<file path="src/rtl/tree_pkg.sv">
// Constants shared by the fan-in collector and its arbiter.
package tree_pkg;
  localparam int SRC_W     = 3;
  localparam int MAX_CHILD = 8;
endpackage

</file>
<file path="src/rtl/tree_rr_arbiter.sv">
// Round-robin arbiter: picks the first request at or after last_grant+1, wrapping at N.
module tree_rr_arbiter
  import tree_pkg::*;
#(
  parameter int N = 5
) (
  input  logic [N-1:0]     req_i,
  input  logic [SRC_W-1:0] last_grant_i,
  output logic [N-1:0]     grant_o,
  output logic [SRC_W-1:0] grant_idx_o
);

  int   idx;
  logic found;

  always_comb begin
    grant_o     = '0;
    grant_idx_o = '0;
    found       = 1'b0;
    idx         = 0;
    for (int off = 1; off <= N; off++) begin
      idx = (int'(last_grant_i) + off) % N;
      if (!found && req_i[idx]) begin
        found        = 1'b1;
        grant_o[idx] = 1'b1;
        grant_idx_o  = SRC_W'(idx);
      end
    end
  end

endmodule

</file>
<file path="src/rtl/tree_fanin_collector.sv">
// Merges NUM_CHILD valid/ready sources round-robin into a registered FIFO tagged with source index.
// Handshake: a beat moves on any port in a cycle where its valid and ready are both high; ready never waits on valid's history.
module tree_fanin_collector
  import tree_pkg::*;
#(
  parameter int NUM_CHILD = 5,
  parameter int DATA_W    = 8,
  parameter int DEPTH     = 4
) (
  input  logic                        clk,
  input  logic                        rst_n,
  input  logic [NUM_CHILD-1:0]        child_valid,
  input  logic [NUM_CHILD*DATA_W-1:0] child_data,
  output logic [NUM_CHILD-1:0]        child_ready,
  output logic                        out_valid,
  output logic [DATA_W-1:0]           out_data,
  output logic [SRC_W-1:0]            out_src,
  input  logic                        out_ready,
  output logic [15:0]                 drop_cnt
);

  localparam int PTR_W = $clog2(DEPTH);
  localparam int CNT_W = PTR_W + 1;
  localparam int ENT_W = SRC_W + DATA_W;

  logic [NUM_CHILD-1:0] grant;
  logic [SRC_W-1:0]     grant_idx;
  logic [SRC_W-1:0]     last_grant_q, last_grant_d;
  logic [PTR_W-1:0]     wr_ptr_q, rd_ptr_q, rd_next;
  logic [CNT_W-1:0]     count_q, count_d, after_pop;
  logic [ENT_W-1:0]     mem_q [DEPTH];
  logic [ENT_W-1:0]     head_q, head_d, push_ent;
  logic [15:0]          drop_q, drop_d;
  logic                 full, pop, push, can_push;

  tree_rr_arbiter #(.N(NUM_CHILD)) u_arb (
    .req_i        (child_valid),
    .last_grant_i (last_grant_q),
    .grant_o      (grant),
    .grant_idx_o  (grant_idx)
  );

  // A pop in the same cycle frees a slot, so a full FIFO can still accept.
  assign full        = (count_q == CNT_W'(DEPTH));
  assign pop         = (count_q != '0) && out_ready;
  assign can_push    = !full || pop;
  assign child_ready = (rst_n && can_push) ? grant : '0;
  assign push        = |child_ready;
  assign push_ent    = {grant_idx, child_data[int'(grant_idx)*DATA_W +: DATA_W]};
  assign rd_next     = rd_ptr_q + PTR_W'(pop);
  assign after_pop   = count_q - CNT_W'(pop);

  always_comb begin
    count_d      = after_pop + CNT_W'(push);
    last_grant_d = push ? grant_idx : last_grant_q;
    head_d       = head_q;
    // Head register holds its last value once the FIFO drains.
    if (push && after_pop == '0) head_d = push_ent;
    else if (after_pop != '0)    head_d = mem_q[rd_next];
    drop_d = drop_q;
    if (|child_valid && !can_push && drop_q != 16'hFFFF) drop_d = drop_q + 16'd1;
  end

  always_ff @(posedge clk or negedge rst_n) begin
    if (!rst_n) begin
      wr_ptr_q     <= '0;
      rd_ptr_q     <= '0;
      count_q      <= '0;
      head_q       <= '0;
      drop_q       <= '0;
      last_grant_q <= SRC_W'(NUM_CHILD - 1);
      for (int i = 0; i < DEPTH; i++) mem_q[i] <= '0;
    end else begin
      if (push) begin
        mem_q[wr_ptr_q] <= push_ent;
        wr_ptr_q        <= wr_ptr_q + PTR_W'(1);
      end
      rd_ptr_q     <= rd_next;
      count_q      <= count_d;
      head_q       <= head_d;
      drop_q       <= drop_d;
      last_grant_q <= last_grant_d;
    end
  end

  assign out_valid = (count_q != '0);
  assign out_src   = head_q[ENT_W-1 -: SRC_W];
  assign out_data  = head_q[DATA_W-1:0];
  assign drop_cnt  = drop_q;

endmodule

</file>
<file path="config.mk">
export PLATFORM = asap7
export DESIGN_NAME = tree_fanin_collector
export DESIGN_NICKNAME = d
export VERILOG_FILES = /design/src/rtl/tree_pkg.sv /design/src/rtl/tree_rr_arbiter.sv /design/src/rtl/tree_fanin_collector.sv
export SDC_FILE = /design/constraint.sdc
export NUM_CORES = 1
export LEC_CHECK = 0
export BUFFER_PORTS_ARGS = -buffer_cell BUFx2_ASAP7_75t_R
export CORE_ASPECT_RATIO = 0.6
export CORE_MARGIN = 1
export CORE_UTILIZATION = 54
export CORNER = BC
export CTS_BUF_LIST = BUFx8_ASAP7_75t_R
export CTS_CLUSTER_DIAMETER = 8
export CTS_CLUSTER_SIZE = 12
export DETAILED_ROUTE_END_ITERATION = 16
export GPL_TIMING_DRIVEN = 0
export PLACE_DENSITY = 0.84
export RECOVER_POWER = 25
export SLEW_MARGIN = 20
export SYNTH_ARGS = -nofsm -noshare
export SYNTH_HDL_FRONTEND = slang
export SYNTH_HIERARCHICAL = 1
export SYNTH_MINIMUM_KEEP_SIZE = 0
export SYNTH_SLANG_ARGS = --single-unit
export TNS_END_PERCENT = 100
</file>
<file path="constraint.sdc">
# times in ps, capacitances in fF
create_clock -name clk -period 370 [get_ports clk]
set_input_delay 37 -clock clk [delete_from_list [all_inputs] [get_ports clk]]
set_output_delay 37 -clock clk [all_outputs]
set_load 2 [all_outputs]
</file>
==> reports/qor.txt, run 1 <==
Fmax achieved - 2.441 GHz
failing checks - negative setup slack
clk slew on worst S/H paths - 13 ps
Iter 0 DRT Violations - 182
Post-Syn Area - 80.88 um^2
htree depth - 3
total design power - 3.272 mW
Initial Util - 0.5587
first-pass GRT wire length - 3.121 mm
Post-DP HPWL - 1.402 mm
Crit. End Element - flop
syn_area_per_cell - 0.1397 um^2
CP bufs+invs - 5
RR Endpoint - mem_q[10]
FF-to-FF path depth - 16
Final ANT Viol Nets - 0
crit path cell chain - INVx2, BUFx6f, AND3x1, AO31x2, AO22x2, NOR3x2, AND5x2, AO222x2, OR2x2, OR5x1, OA211x2, BUFx6f, BUFx12f, NAND3x2, BUFx6f, OA21x2
FFs w/ async S/R, synth - 1.000
Synth Warn # - 33
Layout Utilization - 0.6946
peak supply drop - 10.28 mV
Critical Path RT - 397 ps
WL/cell - 2.251 um
vias per cell - 7.643
slowest CP cell - DFFASRHQNx1
delay-heaviest family, CP - simple AND/OR/NAND/NOR gates
Hold Violations, Final - 0
Startpoint Class - flop
vias in the first global route - 6,014
worst reg2reg startpoint - last_grant_q[2]
Slew HR - 0.7774
Post-route DRC - 0
Crit Path Max Fanout - 7
Leakage - 58.81 nW
max-cap violations - 0
clock sink total - 81
clock buffer depth - 2
share of cells above drive strength 1 - 0.4502
status - finished with violations
Setup TNS - -2019 ps
CP dominant cell by count - BUFx6f
Cell Pwr Density - 32,540 mW/mm^2
fillers - 700
Primary FF master, synth - DFFASRHQNx1
crit path time final - 409.7 ps
Final Worst Setup Slack - -39.66 ps
CP Class - flop to flop
GR Overflow Total - 0
CTS Buf Count - 9
cell count after synthesis - 579
Nets - 838
fin. max-slew vios - 0
pin count of the biggest net entering global routing - 35
Register Area - 30.71 um^2
GRT Total Usage - 0.1170
post-synthesis sequential area ratio - 0.3797
antenna cells - 0
unrepaired setup endpoints after global routing - yes
final worst path period share - 1.107
Port Buf Inserts - 79
CTS tree - done
worst hold slack - 4.120 ps
area grow syn2layout - 24.32%
Clock Skew - 2.520 ps
worst slew pin tran - 71.23 ps
Hold Crit Class - input pin to async pin
CTS root buffer - BUFx8
global placer's final weighted congestion - 0.5822
# rows - 34
Die X - 17.80 um
number of I/O pins - 81
Routed WL - 1.938 mm
vias - 6,581
Die Footprint - 204.3 um^2
flops & latches, synth - 81
post-synthesis cell type count - 52
multi-input logic area - 44.85 um^2
CORE AREA - 144.8 um^2
Worst-Skew Late Latency - 42 ps
WP data arrival - 437 ps
reg2reg setup slack - -40 ps
die height - 11.48 um
Finish-stage setup viols - 63
CP max stage delay - 43 ps
first-pass detailed-route iteration total - 4
## registers in the layout, indices dropped and copies added (netlist names)
signal,flops
mem_q,44
head_q,11
wr_ptr_q,2
drop_cnt,16
last_grant_q,3
rd_ptr_q,2
count_q,3
## placed cells by master (no fill, tap or decap), types with 11 or more instances in the layout
cell type     n
BUFx8        11
XNOR2x2      15
AO221x1      19
AND3x1       28
BUFx6f       20
AO21x1       52
INVx1        43
BUFx2        94
BUFx3        35
OAI21x1      16
OR2x2        17
OA21x2       46
AOI211x1     11
AND2x2       43
OR3x1        13
TIEHIx1      81
DFFASRHQNx1  81
NAND2x1      37
NOR2x1       17
## stage by stage
step | instances | setup slack [ps] | cell area, um^2
after floorplan | 659 | -12.91 | 85.10
after CTS | 859 | -34.50 | 100.3
after global routing | 861 | -49.99 | 100.5
final | 861 | -39.66 | 100.5
after detailed placement | 808 | -46.48 | 93.49
after global placement | 806 | -44.04 | 92.85
## cell usage after synthesis, types with 3 or more instances
library cell  instances  area share
OR4x1                 8       0.010
AND3x1               32       0.035
INVx2                 3      0.0022
OA21x2               46       0.058
NOR2x1               19       0.021
DFFASRHQNx1          81        0.38
AND4x1                3      0.0038
NAND3x1               3      0.0059
AO221x1              19       0.034
AOI211x1             11       0.024
AO32x1                9       0.013
BUFx3                 9      0.0097
OAI21x1              16       0.023
BUFx2                21       0.019
XNOR2x2              15       0.030
INVx1                46       0.025
OR3x1                13       0.014
AO221x2               5      0.0099
AOI21x1               6      0.0087
BUFx6f                7       0.013
OR2x2                17       0.018
OR5x1                 7       0.010
OA211x2               9       0.013
AO21x1               54       0.058
NAND2x1              38       0.041
AOI22x1               3      0.0054
AND2x2               49       0.053
## cell type report
type	count	area share
plain buffers	38	0.04379
clock buffers	10	0.01740
clock inverters	4	0.002610
inverters	50	0.02349
multi-input cells	406	0.4461
flip-flops and latches	81	0.3054
well taps	68	0.01972
tie cells	81	0.03524
repair buffers	122	0.1054
repair inverters	1	0.0008701
## worst register-to-register path: cells and delay by family, from the launching register on
| family | cells | stage delay [ps] |
|---|---|---|
| compound gates | 5 | 124 |
| simple gates | 6 | 145 |
| flops | 1 | 43 |
| buf+inv | 5 | 83 |
## power breakdown
group	switching (mW)	internal [mW]	total, mW	leakage [nW]
Sequential	0.106	0.537	0.643	9.55
Combinational	1.18	1.20	2.39	47.6
Clock	0.116	0.126	0.242	1.69
## worst max path at each step
stage	startpoint	to	slack, ps	cells past startpoint
3_5_place_dp	last_grant_q[2]	mem_q[7]	-46	18
2_1_floorplan	last_grant_q[2]	mem_q[7]	-13	18
5_1_grt	last_grant_q[2]	mem_q[24]	-50	18
3_3_place_gp	last_grant_q[2]	mem_q[7]	-44	18
6_report	last_grant_q[2]	mem_q[10]	-40	16
4_1_cts	last_grant_q[2]	mem_q[10]	-35	16
## cells by family (layout without fill, tap and decap cells)
logic type	after synthesis	count (layout)	synth area share
other cells	1	81	0.0005408
simple gates	202	202	0.2385
buf+inv	91	225	0.07968
flops	81	81	0.3797
xor+xnor	16	16	0.03173
compound gates	188	188	0.2699
## what timing repair did
action | CTS | global route
resized for setup | 40 | 3
gates cloned | 9 | 0
setup buffers | 31 | 2
pin swaps | 16 | 5
hold buffers | 0 | 0
endpoints found under the setup margin | 63 | 63
## per-layer routing
layer / routed length, um / part of all wire / GRT usage
M7: 0 / 0 / 0
M4: 379 / 0.20 / 0.06117
M6: 0 / 0 / 0
M5: 33 / 0.017 / 0.02027
M2: 680 / 0.35 / 0.2911
M3: 845 / 0.44 / 0.2064
(Power assumes the default switching activity.)
==> run 2: changes to the inputs <==
Settings changed: GPL_TIMING_DRIVEN 0 to unset.
==> run 2 against run 1 <==
  * The flow still finishes with violations (negative setup slack)
  * Hold slack worse by 3.9 ps
  * Register-to-register slack gained 15 ps
  * Utilization decreased by 0.63 points
  * Count of clock-buffer cells in the layout did not move
  * First-iteration DRC count increased by 12%
  * Flip-flop and latch count unchanged
  * Global-route usage decreased by 0.88 points
  * Clock power rose by 7%
  * Via count down 0.33%
==> reports/qor.txt, run 2 (synthesis gave the netlist of run 1 again) <==
area grow syn2layout - 23.18%
Fmax achieved - 2.537 GHz
final std cell area, no fill - 99.63 um^2
global placer's final weighted congestion - 0.5994
power share of the sequential group - 0.199
Die Footprint - 204.3 um^2
delay-heaviest family, CP - simple AND/OR/NAND/NOR gates
Hold Violations, Final - 0
Crit Path Max Fanout - 8
Biggest register - mem_q
status - finished with violations
number of I/O pins - 81
CORE AREA - 144.8 um^2
grt M4 use - 0.03514
worst slew pin tran - 186.9 ps
vias in the first global route - 5,944
# rows - 34
first-pass GRT wire length - 2.950 mm
Initial Util - 0.5587
clock power share - 0.078
Net Sw Power - 1.397 mW
htree depth - 3
Clock Skew - 3.427 ps
Worst-Skew Late Latency - 43 ps
WL/cell - 2.160 um
first-pass detailed-route iteration total - 4
CTS tree - done
Nets - 832
GR Layer Usage M3 - 0.1983
CTS Buf Count - 9
Register Area - 30.71 um^2
M2 usage - 0.2808
commonest cells after routing, fill and taps aside - BUFx2 (81), DFFASRHQNx1 (81), TIEHIx1 (81)
Final Worst Setup Slack - -24.23 ps
GR peak layer - M2
cts hold-fix bufs - 0
share of cells above drive strength 1 - 0.4512
Hold Crit Class - input pin to async pin
Startpoint Class - flop
clock buffer depth - 2
combinational power share - 0.723
final worst path period share - 1.065
sw frac - 0.4214
vias - 6,559
RR Endpoint - mem_q[1]
pin count of the biggest net entering global routing - 65
fillers - 698
vias per cell - 7.653
max reg flops - 44
reg2reg setup slack - -24 ps
clk slew on worst S/H paths - 15 ps
crit path time final - 394.2 ps
CTS root buffer - BUFx8
Finish-stage setup viols - 58
unrepaired setup endpoints after global routing - yes
total design power - 3.316 mW
multi-input logic area - 44.86 um^2
clock sink total - 81
Die X - 17.80 um
WP data arrival - 422 ps
CP bufs+invs - 5
slowest CP cell - DFFASRHQNx1
Cell Pwr Density - 33,290 mW/mm^2
Cell Area, Placed - 94.81 um^2
crit path cell chain - INVx2, BUFx2, BUFx3, OA211x2, OR4x1, OA22x2, AND5x2, AO222x2, OR2x2, OR5x1, OA211x2, BUFx6f, NAND3x2, BUFx6f, OA21x2
Power Internal - 1.919 mW
Iter 0 DRT Violations - 203
Layout Utilization - 0.6883
max-cap violations - 0
Slew HR - 0.4159
Post-DP HPWL - 1.362 mm
GRT Total Usage - 0.1083
Port Buf Inserts - 80
worst reg2reg startpoint - last_grant_q[2]
CP max stage delay - 44 ps
failing checks - negative setup slack
peak supply drop - 9.787 mV
die height - 11.48 um
Routed WL - 1.851 mm
fin. max-slew vios - 0
GR Overflow Total - 0
Critical Path RT - 397 ps
Leakage - 57.25 nW
antenna cells - 0
Post-route DRC - 0
CP Class - flop to flop
FF-to-FF path depth - 15
Final ANT Viol Nets - 0
Crit. End Element - flop
[run 2: routing by layer]
layer	wire, um	vias up
M2	681	3531
M6	0	0
M7	0	-
M1	-	2367
M5	28	0
M3	832	618
M4	309	43
[run 2: final cells by class]
class | count | share of cell area
Clock buffer | 10 | 0.01756
Clock inverter | 6 | 0.007025
Inverter | 50 | 0.02371
Multi-Input combinational cell | 406 | 0.4503
Sequential cell | 81 | 0.3082
Tap cell | 68 | 0.01990
Tie cell | 81 | 0.03556
Timing Repair Buffer | 155 | 0.1377
[run 2: worst register-to-register path, stage delays in order (launching register included)]
cell,delay [ps]
DFFASRHQNx1,44
INVx2,9
BUFx2,20
BUFx3,17
OA211x2,21
OR4x1,24
OA22x2,20
AND5x2,26
AO222x2,30
OR2x2,18
OR5x1,34
OA211x2,35
BUFx6f,20
NAND3x2,24
BUFx6f,21
OA21x2,17
[run 2: metrics by stage]
step | std cells | setup slack [ps] | hold WS [ps] | setup TNS, ps
after detailed placement | 828 | -14.42 | 41.39 | -569.9
final | 857 | -24.23 | 0.1796 | -920.7
after global routing | 857 | -30.59 | 1.422 | -1383
after global placement | 828 | -10.99 | 40.93 | -435.8
after floorplan | 659 | -12.91 | 11.21 | -197.8
after CTS | 851 | -14.91 | 1.534 | -495.1
[run 2: worst max path at each step]
| stage | from | endpoint | slack [ps] | cells after the start |
|---|---|---|---|---|
| after global placement | last_grant_q[2] | mem_q[0] | -11 | 15 |
| after global routing | last_grant_q[2] | mem_q[1] | -31 | 15 |
| final | last_grant_q[2] | mem_q[1] | -24 | 15 |
| after floorplan | last_grant_q[2] | mem_q[7] | -13 | 18 |
| after CTS | last_grant_q[2] | mem_q[7] | -15 | 16 |
| after detailed placement | last_grant_q[1] | mem_q[1] | -14 | 14 |
[run 2: timing repair]
item / CTS / global route
cloned: 1 / 2
pin swaps: 7 / 18
setup endpoints to repair: 58 / 60
gates resized for setup: 24 / 12
setup buffers: 6 / 4
[run 2: power by group through the flow]
stage / Combinational (mW) / Sequential (mW) / Clock [mW]
floorplan: 1.83 / 0.633 / 0
global placement: 2.18 / 0.658 / 0
detailed placement: 2.21 / 0.662 / 0
CTS: 2.32 / 0.657 / 0.260
global route: 2.49 / 0.665 / 0.268
finish: 2.40 / 0.660 / 0.259
==> run 3: changes to the inputs <==
Settings changed: CORE_UTILIZATION 54 to 45, PLACE_DENSITY 0.84 to 0.73.
==> run 3 against run 2 <==
  * Via count shrank 0.93%
  * Flip-flop and latch count is the same
  * Clock skew grew 0.27 ps
  * Utilization shrank 13 points
  * Sequential share of layout area grew 0.19 points
  * Wire length grew 0.97%
  * Hold slack gained 1.4 ps
  * Global-route usage shrank 1.3 points
  * Critical endpoint is now mem_q[23]
  * The run still ends with negative setup slack unresolved
  * Worst setup slack gained 9.9 ps
  * Final area shrank 0.61%
  * Die area grew 17%
==> reports/qor.txt, run 3 (synthesis gave the netlist of run 1 again) <==
area grow syn2layout - 22.43%
first-pass detailed-route iteration total - 4
# rows - 38
Layout Utilization - 0.5585
commonest cells after routing, fill and taps aside - BUFx2 (83), DFFASRHQNx1 (81), TIEHIx1 (81)
total design power - 3.256 mW
Hold Crit Class - input pin to async pin
CP Class - flop to flop
global placer's final weighted congestion - 0.5937
Slew HR - 0.2041
Final Worst Setup Slack - -14.38 ps
vias per cell - 7.503
Hold Violations, Final - 0
max-cap violations - 0
first-pass GRT wire length - 2.904 mm
pin count of the biggest net entering global routing - 80
Critical Path RT - 408 ps
failing checks - negative setup slack
Clock Skew - 3.700 ps
Final ANT Viol Nets - 0
crit path time final - 384.4 ps
Die Footprint - 239.1 um^2
Crit Path Max Fanout - 17
Initial Util - 0.4562
Leakage - 56.51 nW
Biggest register - mem_q
Port Buf Inserts - 80
vias - 6,498
peak supply drop - 7.512 mV
clk slew on worst S/H paths - 17 ps
CORE AREA - 177.3 um^2
CTS root buffer - BUFx8
worst slew pin tran - 254.7 ps
CTS Buf Count - 9
WL/cell - 2.158 um
clock sink total - 81
Crit. End Element - flop
Routed WL - 1.869 mm
Post-route DRC - 0
WP data arrival - 422 ps
Setup WS pre-CTS - -15.19 ps
final worst path period share - 1.039
share of cells above drive strength 1 - 0.4468
clock buffer depth - 2
Cell Pwr Density - 32,890 mW/mm^2
most common cell after layout, fill and taps aside - BUFx2
status - finished with violations
unrepaired setup endpoints after global routing - yes
vias in the first global route - 5,783
Worst-Skew Late Latency - 43 ps
Iter 0 DRT Violations - 198
max reg flops - 44
htree depth - 3
Die X - 19.31 um
Fmax achieved - 2.602 GHz
CTS tree - done
fin. max-slew vios - 0
Finish-stage setup viols - 57
GRT Total Usage - 0.09481
Cell Area, Placed - 94.76 um^2
worst hold slack - 1.545 ps
die height - 12.38 um
GR Overflow Total - 0
antenna cells - 0
Post-DP HPWL - 1.350 mm
Startpoint Class - flop
number of I/O pins - 81
Nets - 833
final std cell area, no fill - 99.01 um^2
[run 3: changes by cell type in the layout (fill, tap and decap cells not counted), sizes merged]
cell     change
INV          +2
CKINVDC      -1
OR3          +1
BUF          -1
[run 3: cell type report]
class                   instances  area [um^2]
clock buffers                   9        1.575
clock inverters                 7       0.5540
fillers                       876        78.28
inverters                      50        2.406
multi-input cells             407        44.67
flip-flops and latches         81        30.71
well taps                      76        2.216
tie cells                      81        3.543
repair buffers                155        13.34
[run 3: final timing paths]
kind | to | start | cells after the start | slack (ps)
setup / recovery | mem_q[23] | last_grant_q[2] | 17 | -14
hold / removal | mem_q[32] | rst_n | 2 | 2
setup reg to reg | mem_q[23] | last_grant_q[2] | 17 | -14
hold reg to reg | drop_cnt[14] | drop_cnt[15] | 1 | 42
max in group asynchronous | last_grant_q[2] | rst_n | 3 | 196
min in group clk | rd_ptr_q[1] | out_ready | 3 | 29
[run 3: stage by stage]
step	TNS [ps]	instances
after floorplan	-197.8	659
after global placement	-356.7	836
after detailed placement	-589.7	836
after CTS	-209.9	865
after global routing	-735.7	866
final	-535.0	866
[run 3: what timing repair did]
action / CTS / global route
endpoints found under the setup margin: 58 / 58
cloned: 2 / 1
hold buffers: 1 / 0
setup buffers: 10 / 0
gates resized for setup: 24 / 9
pin swaps: 10 / 2
endpoints found under the hold margin: 2 / 0
[run 3: critical path, cell delays in order, from the launching register on]
cell	delay [ps]
DFFASRHQNx1	44
INVx2	10
BUFx6f	16
INVx6	9
AO21x1	20
OA211x2	29
OR3x2	31
AND2x2	18
OR3x1	19
AO221x1	24
OR5x1	32
OA211x2	34
BUFx6f	20
NAND3x2	14
BUFx6f	19
BUFx3	14
NAND2x1	6
OA21x2	13
[run 3: per-layer routing]
metal  global-route usage  part of all wire  up-vias  wire length [um]
M1                      -                 -     2372                 -
M3                 0.1734              0.44      530               829
M5                0.02096             0.030        0                56
M6                      0                 0        0                 0
M2                 0.2427              0.40     3536               749
M4                0.03024              0.13       60               234
M7                      0                 0        -                 0
[run 3: power breakdown]
group	internal (mW)	switching (mW)	total (mW)
clock network	0.120	0.130	0.251
logic	1.22	1.13	2.35
registers	0.537	0.118	0.656
total	1.88	1.38	3.26
